[src/rtl/pdp1_tty_pkg.sv]
// Shared state type, FIO-DEC case codes and defaults for the PDP-1 typewriter input path.
package pdp1_tty_pkg;

  typedef enum logic [1:0] {
    IDLE,
    SHIFT,
    CHAR,
    DONE
  } tty_state_e;

  localparam logic [5:0]  FIODEC_LOWER           = 6'o72;
  localparam logic [5:0]  FIODEC_UPPER           = 6'o74;
  localparam logic [23:0] DEFAULT_TIMEOUT_CYCLES = 24'd1_000_000;

  function automatic logic is_case_code(input logic [5:0] code);
    return (code == FIODEC_LOWER) || (code == FIODEC_UPPER);
  endfunction

  // Case-change code carries the target case in bit 6, like any other character.
  function automatic logic [6:0] shift_code(input logic upper);
    return {upper, (upper ? FIODEC_UPPER : FIODEC_LOWER)};
  endfunction

endpackage

[src/rtl/tty_rr_arb2.sv]
// Two-way round-robin arbiter; on a tie the requester not granted last wins.
module tty_rr_arb2 (
  input  logic       clk,
  input  logic       rst_n,
  input  logic [1:0] req_i,
  input  logic       update_i,
  output logic [1:0] grant_o
);

  logic last_b_q;
  logic last_b_d;

  always_comb begin
    grant_o = 2'b00;
    case (req_i)
      2'b01:   grant_o = 2'b01;
      2'b10:   grant_o = 2'b10;
      2'b11:   grant_o = last_b_q ? 2'b01 : 2'b10;
      default: grant_o = 2'b00;
    endcase
  end

  always_comb begin
    last_b_d = last_b_q;
    if (update_i && (grant_o != 2'b00)) begin
      last_b_d = grant_o[1];
    end
  end

  // Reset to "B granted last" so requester A wins the first tie.
  always_ff @(posedge clk or negedge rst_n) begin
    if (!rst_n) begin
      last_b_q <= 1'b1;
    end else begin
      last_b_q <= last_b_d;
    end
  end

endmodule

[src/rtl/tty_input_arbiter.sv]
// Merges two character sources into the CPU typewriter read port, tracking case.
// Define TTY_AUTO_CASE_EN to insert case-shift codes automatically before characters.
module tty_input_arbiter
  import pdp1_tty_pkg::*;
#(
  parameter logic [23:0] TIMEOUT_CYCLES = DEFAULT_TIMEOUT_CYCLES
) (
  input  logic       clk,
  input  logic       reset_n,
  input  logic       a_req,
  input  logic [6:0] a_char,
  output logic       a_ack,
  input  logic       b_req,
  input  logic [6:0] b_char,
  output logic       b_ack,
  output logic       kbd_read_strobe,
  output logic [6:0] kbd_char_out,
  input  logic       key_was_processed,
  output logic       current_case,
  output logic       timeout_err
);

  tty_state_e  state_q,  state_d;
  logic [6:0]  char_q,   char_d;
  logic        gnt_b_q,  gnt_b_d;
  logic        strobe_q, strobe_d;
  logic [6:0]  out_q,    out_d;
  logic        case_q,   case_d;
  logic [23:0] cnt_q,    cnt_d;
  logic        a_ack_q,  a_ack_d;
  logic        b_ack_q,  b_ack_d;
  logic        tout_q,   tout_d;
  logic        kwp_q;

  logic [1:0]  grant;
  logic        arb_update;
  logic [6:0]  sel_char;
  logic        need_shift;
  logic        kwp_rise;
  logic        timeout_hit;

  tty_rr_arb2 u_arb (
    .clk      (clk),
    .rst_n    (reset_n),
    .req_i    ({b_req, a_req}),
    .update_i (arb_update),
    .grant_o  (grant)
  );

  assign sel_char    = grant[1] ? b_char : a_char;
  assign kwp_rise    = key_was_processed && !kwp_q;
  assign timeout_hit = strobe_q && (cnt_q == (TIMEOUT_CYCLES - 24'd1));

`ifdef TTY_AUTO_CASE_EN
  assign need_shift = !is_case_code(sel_char[5:0]) && (sel_char[6] != case_q);
`else
  assign need_shift = 1'b0;
`endif

  always_comb begin
    state_d    = state_q;
    char_d     = char_q;
    gnt_b_d    = gnt_b_q;
    strobe_d   = strobe_q;
    out_d      = out_q;
    case_d     = case_q;
    cnt_d      = strobe_q ? (cnt_q + 24'd1) : cnt_q;
    a_ack_d    = 1'b0;
    b_ack_d    = 1'b0;
    tout_d     = 1'b0;
    arb_update = 1'b0;

    case (state_q)
      IDLE: begin
        if (grant != 2'b00) begin
          arb_update = 1'b1;
          gnt_b_d    = grant[1];
          char_d     = sel_char;
          strobe_d   = 1'b1;
          cnt_d      = '0;
          if (need_shift) begin
            state_d = SHIFT;
            out_d   = shift_code(sel_char[6]);
          end else begin
            state_d = CHAR;
            out_d   = sel_char;
          end
        end
      end

      SHIFT: begin
        if (kwp_rise) begin
          strobe_d = 1'b0;
          case_d   = char_q[6];
          state_d  = CHAR;
        end else if (timeout_hit) begin
          strobe_d = 1'b0;
          tout_d   = 1'b1;
          a_ack_d  = !gnt_b_q;
          b_ack_d  = gnt_b_q;
          state_d  = DONE;
        end
      end

      // Strobe is low on entry only after a shift, leaving one dead cycle before the character.
      CHAR: begin
        if (!strobe_q) begin
          strobe_d = 1'b1;
          out_d    = char_q;
          cnt_d    = '0;
        end else if (kwp_rise) begin
          strobe_d = 1'b0;
          a_ack_d  = !gnt_b_q;
          b_ack_d  = gnt_b_q;
          if (is_case_code(char_q[5:0])) begin
            case_d = (char_q[5:0] == FIODEC_UPPER);
          end
          state_d = DONE;
        end else if (timeout_hit) begin
          strobe_d = 1'b0;
          tout_d   = 1'b1;
          a_ack_d  = !gnt_b_q;
          b_ack_d  = gnt_b_q;
          state_d  = DONE;
        end
      end

      DONE: begin
        state_d = IDLE;
      end

      default: begin
        state_d = IDLE;
      end
    endcase
  end

  always_ff @(posedge clk or negedge reset_n) begin
    if (!reset_n) begin
      state_q  <= IDLE;
      char_q   <= '0;
      gnt_b_q  <= 1'b0;
      strobe_q <= 1'b0;
      out_q    <= '0;
      case_q   <= 1'b0;
      cnt_q    <= '0;
      a_ack_q  <= 1'b0;
      b_ack_q  <= 1'b0;
      tout_q   <= 1'b0;
      kwp_q    <= 1'b0;
    end else begin
      state_q  <= state_d;
      char_q   <= char_d;
      gnt_b_q  <= gnt_b_d;
      strobe_q <= strobe_d;
      out_q    <= out_d;
      case_q   <= case_d;
      cnt_q    <= cnt_d;
      a_ack_q  <= a_ack_d;
      b_ack_q  <= b_ack_d;
      tout_q   <= tout_d;
      kwp_q    <= key_was_processed;
    end
  end

  assign kbd_read_strobe = strobe_q;
  assign kbd_char_out    = out_q;
  assign current_case    = case_q;
  assign a_ack           = a_ack_q;
  assign b_ack           = b_ack_q;
  assign timeout_err     = tout_q;

endmodule

[config.mk]
export PLATFORM = asap7
export DESIGN_NAME = tty_input_arbiter
export DESIGN_NICKNAME = d
export VERILOG_FILES = /design/src/rtl/pdp1_tty_pkg.sv /design/src/rtl/tty_rr_arb2.sv /design/src/rtl/tty_input_arbiter.sv
export SDC_FILE = /design/constraint.sdc
export NUM_CORES = 1
export LEC_CHECK = 0
export ABC_AREA = 1
export BUFFER_PORTS_ARGS = -buffer_cell BUFx4_ASAP7_75t_R
export CAP_MARGIN = 15
export CORE_MARGIN = 1
export CORE_UTILIZATION = 30
export CORNER = BC
export CTS_CLUSTER_SIZE = 14
export DETAILED_ROUTE_END_ITERATION = 6
export PLACE_DENSITY = 0.52
export SLEW_MARGIN = 0
export SYNTH_ARGS = -nofsm -noshare
export SYNTH_HDL_FRONTEND = slang
export SYNTH_SLANG_ARGS = --single-unit
[constraint.sdc]
# times in ps, capacitances in fF
create_clock -name clk -period 535 [get_ports clk]
set_input_delay 26.75 -clock clk [delete_from_list [all_inputs] [get_ports clk]]
set_output_delay 26.75 -clock clk [all_outputs]
set_load 2 [all_outputs]
==> flow_metrics.tcl, run 1 <==
set metrics [dict create \
    status "finished, final reports clean" \
    path_clk_slew_ps 22 \
    synth_top_area_cell "DFFASRHQNx1" \
    die_h_um 13.8 \
    path_class "flip-flop to flip-flop" \
    slew_viol_final 0 \
    synth_top_area_share_pct 43.5 \
    h-tree-depth 2 \
    initial_core_util_pct 30.6 \
    vdd_drop_max_mv 2.89 \
    drt-total-wl_um 777 \
    syn_avg_cell_area_um2 0.134 \
    drive_gt1_share_pct 22.5 \
    finalHoldViolCount 0 \
    grt_pass1_wl_um 1290 \
    firstDrtPassIters 2 \
    hold_path.class "input port to async pin" \
    vias 2807 \
    die_w_um 13.8 \
    fin_crit_sh_pct 46.9 \
    wl_per_cell_um 1.63 \
    drtAntennaViolNets 0 \
    critPathCaptureType "flip-flop" \
    required_ps 564 \
    rrSetupSlack_ps 284 \
    ys_types 30 \
    tritoncts "built" \
    final_cell_mix "48 x DFFASRHQNx1, 48 x TIEHIx1, 42 x NAND2x1" \
    ys_ff_latch 48 \
    crit_arrival_ps 280 \
    ys_warn_count 1 \
    total_leakage_power_nw 22.7 \
    dp_hpwl_um 577 \
    dieArea_um2 191 \
    syn_area_um2 41.8 \
    crit_start "state_q[0]$_DFFE_PN0P_" \
    track_usage_pct 5.16 \
    relSlewSlack_pct 67.5 \
    reg2reg_depth 7 \
    num_io_pins 31 \
    drtIter0Drc 51 \
    placed_cells 467 \
    clock-sinks 48 \
    r2r-end "kbd_char_out[6]$_DFFE_PN0P_" \
    timing.fmax_mhz 3990 \
    nets 410 \
    clockBufferDepth 2 \
    timing.rr.start "state_q[0]$_DFFE_PN0P_" \
    grt_start_max_net_pins 49 \
    finalSetupViolations 0 \
    cts_setup_buffers 0 \
    slowest_stage "DFFASRHQNx1" \
    maxCapViolations 0 \
    max_stage_delay_ps 64 \
    critPathBufInv 2 \
    tightest_slew_ps 104 \
    path_common_cell "INVx2" \
    powerDensity_nw_per_um2 10100 \
    area_growth_pct 18.5 \
    core_area_um2 137 \
    rsz0062_at_grt "no" \
    n_antenna_cell 0 \
    place.gp.congestion 0.511 \
    io_buffers 30 \
    synth_cells 313 \
    cp_cell_sequence "NAND2x2 -> INVx2 -> AND2x4 -> NOR2x2 -> INVx2 -> OA21x2 -> AOI22x1" \
    drcViolationCount 0 \
    routed_via_density 5.88 \
    clock_latency_ps 44 \
    netlist_top_cells_area "DFFASRHQNx1 44%, NAND2x1 8.8%, NOR2x1 8.6%" \
    crit_fanout 28 \
    setup-tns-final_ps 0 \
    synth_seq_area_share_pct 43.5 \
    cp-start-kind "flip-flop" \
    first_global_vias 2670 \
    cts_buffers 5 \
    critPathTopFamily "simple AND/OR/NAND/NOR gates" \
    fin_crit_ps 251 \
    num_rows 43 \
    final_cells 477 \
    overflow 0 \
    cts_root_buffer "BUFx4" \
    finClkSkew_ps 3.25 \
]
[synthesized netlist by cell type (all sizes together)]
cell type   n
AND5        1
NAND3       4
OR5         2
AOI21       8
TIEHI       1
NAND2      45
OAI22       1
AOI221      1
OA21       16
AOI22       4
AND2       15
AO21       28
NOR2       46
OR2         3
BUF         9
OAI21       8
NOR3        1
INV        46
OR4         5
AOI211      1
DFFASRHQN  48
AND3       20
[cells by family after synthesis]
| group | Yosys count | synth area share [%] |
|---|---|---|
| simple gates | 142 | 32.3 |
| compound gates | 67 | 16.9 |
| buf+inv | 55 | 7.22 |
| flops | 48 | 43.5 |
| other cells | 1 | 0.105 |
[timing repair]
action	CTS	global route
hold endpoints to repair	13	0
gates resized for setup	0	0
hold buffers	3	0
[registers in the layout (all words and copies together) (netlist names)]
| signal | flops |
|---|---|
| timeout_err | 1 |
| gnt_b_q | 1 |
| u_arb.last_b_q | 1 |
| cnt_q | 24 |
| b_ack | 1 |
| a_ack | 1 |
| kwp_q | 1 |
| kbd_char_out | 7 |
| char_q | 7 |
| state_q | 2 |
| current_case | 1 |
| kbd_read_strobe | 1 |
[area by class of cell]
cell class,count,area (um^2)
clock buffers,7,0.816
tie cells,48,2.10
well taps,86,2.51
fillers,696,87.1
multi-input cells,209,20.5
repair buffers,33,3.28
flip-flops and latches,48,18.2
inverters,46,2.10
[through the flow]
stage / hold slack (ps) / area (um^2) / total power, mW / worst slack [ps] / util [%]
3_3_place_gp: 33.7 / 48.5 / 0.423 / 291 / 35.5
5_1_grt: 7.28 / 49.5 / 0.523 / 273 / 36.2
3_5_place_dp: 33.8 / 48.5 / 0.425 / 288 / 35.5
2_1_floorplan: 0.958 / 43.9 / 0.383 / 347 / -
4_1_cts: 9.14 / 49.5 / 0.505 / 285 / 36.2
6_report: 7.51 / 49.5 / 0.502 / 284 / 36.2
[worst reg2reg max path, stage by stage, from the launching register on]
cell,delay (ps)
DFFASRHQNx1,64
NAND2x2,20
INVx2,7
AND2x4,22
NOR2x2,49
INVx2,40
OA21x2,24
AOI22x1,10
[per-layer routing]
| layer | vias up | wire length (um) | global-route usage, % |
|---|---|---|---|
| M1 | 1108 | - | - |
| M2 | 1569 | 334 | 12.3 |
| M3 | 115 | 372 | 9.97 |
| M4 | 15 | 59 | 2.02 |
| M5 | 0 | 10 | 1.01 |
| M6 | 0 | 0 | 0 |
| M7 | - | 0 | 0 |
[where the power goes]
part           switching (mW)  internal [mW]  leakage (nW)
sequential             0.0297          0.153          5.20
combinational           0.128          0.111          16.9
clock                  0.0434         0.0375         0.652
total                   0.201          0.301          22.7
[worst max path at each step]
stage                                       end  slack, ps  cells after the start
finish              kbd_char_out[6]$_DFFE_PN0P_        284                      7
global route        kbd_char_out[4]$_DFFE_PN0P_        273                      7
CTS                 kbd_char_out[4]$_DFFE_PN0P_        285                      7
detailed placement  kbd_char_out[6]$_DFFE_PN0P_        288                      7
global placement    kbd_char_out[6]$_DFFE_PN0P_        291                      7
floorplan                   cnt_q[19]$_DFF_PN0_        347                      6
No activity file was read; power rests on OpenSTA's default activity.
==> run 2, diff against run 1 <==
--- a/config.mk
+++ b/config.mk
@@ -5,7 +5,7 @@
 export SDC_FILE = /design/constraint.sdc
 export NUM_CORES = 1
 export LEC_CHECK = 0
-export ABC_AREA = 1
+export ABC_AREA = 0
 export BUFFER_PORTS_ARGS = -buffer_cell BUFx4_ASAP7_75t_R
 export CAP_MARGIN = 15
 export CORE_MARGIN = 1
@@ -13,7 +13,7 @@
 export CORNER = BC
 export CTS_CLUSTER_SIZE = 14
 export DETAILED_ROUTE_END_ITERATION = 6
-export PLACE_DENSITY = 0.52
+export PLACE_DENSITY = 0.54
 export SLEW_MARGIN = 0
 export SYNTH_ARGS = -nofsm -noshare
 export SYNTH_HDL_FRONTEND = slang
==> constraint.sdc (replaced) <==
# times in ps, capacitances in fF
create_clock -name clk -period 200 [get_ports clk]
set_input_delay 10 -clock clk [delete_from_list [all_inputs] [get_ports clk]]
set_output_delay 10 -clock clk [all_outputs]
set_load 2 [all_outputs]
==> run 2 against run 1 <==
The flow now finishes with violations (setup timing). Power rose to 2.7 times the previous value. Global-route usage rose by 0.29 points. Combinational power rose to 2.7 times the previous value. Clock power increased by 150%. Utilization is 4.2 points higher. Non-clock buffer count grew 45. Cell area shrank 2.8%. Critical path depth shrank 2. Largest power group unchanged.
==> flow_metrics.tcl, run 2 <==
set metrics [dict create \
    synth_top_area_share_pct 49.5 \
    area_growth_pct 31.1 \
    required_ps 230 \
    overflow 0 \
    drive_gt1_share_pct 34.0 \
    ys_types 30 \
    violations "setup timing" \
    vdd_drop_max_mv 7.74 \
    total_leakage_power_nw 24.1 \
    n_antenna_cell 0 \
    netlist_top_cells_area "DFFASRHQNx1 50%, AO21x1 5.0%, OAI21x1 4.4%" \
    status "complete, but fails checks" \
    wl_per_cell_um 1.59 \
    io_buffers 30 \
    dieArea_um2 171 \
    grt_start_max_net_pins 48 \
    h-tree-depth 2 \
    cp-start-kind "flip-flop" \
    ys_ff_latch 48 \
    track_usage_pct 5.46 \
    maxCapViolations 0 \
    path_clk_slew_ps 22 \
    slew_viol_final 0 \
    pre_cts_ws_ps -4.80 \
    clock-sinks 48 \
    syn_avg_cell_area_um2 0.148 \
    firstDrtPassIters 4 \
    hold_ws_ps 5.87 \
    relSlewSlack_pct 50.3 \
    synth_seq_area_share_pct 49.5 \
    fin_crit_ps 206 \
    design_area_um2 48.2 \
    die_w_um 13.1 \
    synth_cells 248 \
    placed_area_um2 45.5 \
    rsz0062_at_grt "yes" \
    clockBufferDepth 2 \
    place.gp.congestion 0.514 \
    cts_buffers 5 \
    initial_core_util_pct 30.9 \
    final_cell_mix "48 x DFFASRHQNx1, 48 x TIEHIx1, 35 x BUFx4" \
    vias 2663 \
    drt-total-wl_um 712 \
    powerDensity_nw_per_um2 27900 \
    top_register "cnt_q" \
    grt_pass1_wl_um 1200 \
    crit_arrival_ps 236 \
    timing.fmax_mhz 4850 \
    yosys-top-cells-count "48 x DFFASRHQNx1, 24 x INVx1, 21 x AO21x1" \
    synth_most_common_cell "DFFASRHQNx1" \
    drtAntennaViolNets 0 \
    die_h_um 13.1 \
    synthFlopType "DFFASRHQNx1" \
    tritoncts "built" \
    syn_area_um2 36.7 \
    path_class "flip-flop to flip-flop" \
    core_area_um2 119 \
    async_flop_share_pct 100 \
    setup_ws_ps -6.09 \
    clock_latency_ps 45 \
    dp_hpwl_um 502 \
    ys_warn_count 1 \
    cts_root_buffer "BUFx4" \
    finalHoldViolCount 0 \
    finalSetupViolations 1 \
    routed_via_density 5.94 \
    hold_path.class "input port to async pin" \
    critPathCaptureType "flip-flop" \
    tightest_slew_ps 159 \
    crit_fanout 4 \
    drtIter0Drc 39 \
    num_rows 40 \
    fin_crit_sh_pct 103 \
    synth_top_area_cell "DFFASRHQNx1" \
    drcViolationCount 0 \
    largest_register_ffs 24 \
    num_io_pins 31 \
    nets 386 \
    first_global_vias 2589 \
    finClkSkew_ps 4.03 \
]
==> run 2: changes by cell type after synthesis, moves of 7 or more <==
cell,previous run,this run
NOR2x1,41,12
OR3x1,0,12
OA21x2,16,9
AO21x1,28,21
OA211x2,0,10
BUFx2,3,11
AND2x2,14,5
INVx1,41,24
NAND2x1,42,18
==> run 2: final timing paths <==
check | start | to | slack [ps] | cells past startpoint
max | cnt_q[3]$_DFF_PN0_ | cnt_q[19]$_DFF_PN0_ | -6 | 5
min | reset_n | u_arb.last_b_q$_DFFE_PN1P_ | 6 | 5
max reg2reg | cnt_q[3]$_DFF_PN0_ | cnt_q[19]$_DFF_PN0_ | -6 | 5
min reg2reg | kbd_char_out[5]$_DFFE_PN0P_ | kbd_char_out[5]$_DFFE_PN0P_ | 39 | 1
max in group asynchronous | reset_n | b_ack$_DFF_PN0_ | 123 | 5
min in group clk | key_was_processed | kwp_q$_DFF_PN0_ | 6 | 4
==> run 2: final cells by class <==
cell class,instances,area [um^2]
clock buffer,5,0.510
clock inverter,3,0.467
fill,605,70.8
inverter,24,1.05
multi-input combinational,162,16.4
sequential,48,18.2
tap,80,2.33
tie,48,2.10
timing repair buffer,78,7.07
==> run 2: cells by family (layout without fill, tap and decap cells) <==
logic type,Yosys count,after routing,synth area share [%]
simple gates,90,90,22.7
compound gates,70,70,21.2
flops,48,48,49.5
buf+inv,37,110,5.67
xor+xnor,2,2,0.873
other cells,1,48,0.119
==> run 2: power by group <==
| part | total (mW) | switching (mW) | internal [mW] | leakage (nW) |
|---|---|---|---|---|
| clock network | 0.200 | 0.129 | 0.0709 | 0.572 |
| logic | 0.651 | 0.324 | 0.327 | 18.3 |
| registers | 0.495 | 0.0850 | 0.410 | 5.23 |
==> run 2: metrics by stage <==
| step | instances | power [mW] | TNS [ps] | utilization (%) |
|---|---|---|---|---|
| 2_1_floorplan | 295 | 0.996 | -95.9 | - |
| 3_3_place_gp | 418 | 1.14 | -3.10 | 38.2 |
| 3_5_place_dp | 418 | 1.14 | -4.80 | 38.2 |
| 4_1_cts | 443 | 1.35 | -9.02 | 40.1 |
| 5_1_grt | 448 | 1.40 | -21.9 | 40.5 |
| 6_report | 448 | 1.35 | -6.09 | 40.5 |
==> run 2: metal layers <==
metal  vias up  track usage, %  routed length (um)
M1        1055               -                   -
M2        1482            12.2                 282
M3         105            11.2                 367
M4          21            2.02                  45
M5           0            1.28                  15
M6           0               0                   0
M7           -               0                   0
==> run 2: what timing repair did <==
action	4_1_cts	5_1_grt
hold buffers	17	0
setup buffers	0	5
endpoints found under the hold margin	62	0
resized for setup	2	0
endpoints found under the setup margin	5	12
pin swaps	4	2
==> run 2: worst max-delay path, stage by stage, from the launching register on <==
cell	delay (ps)
DFFASRHQNx1	45
OR5x1	40
OR4x2	36
OR4x2	34
OR3x1	25
AOI221x1	12
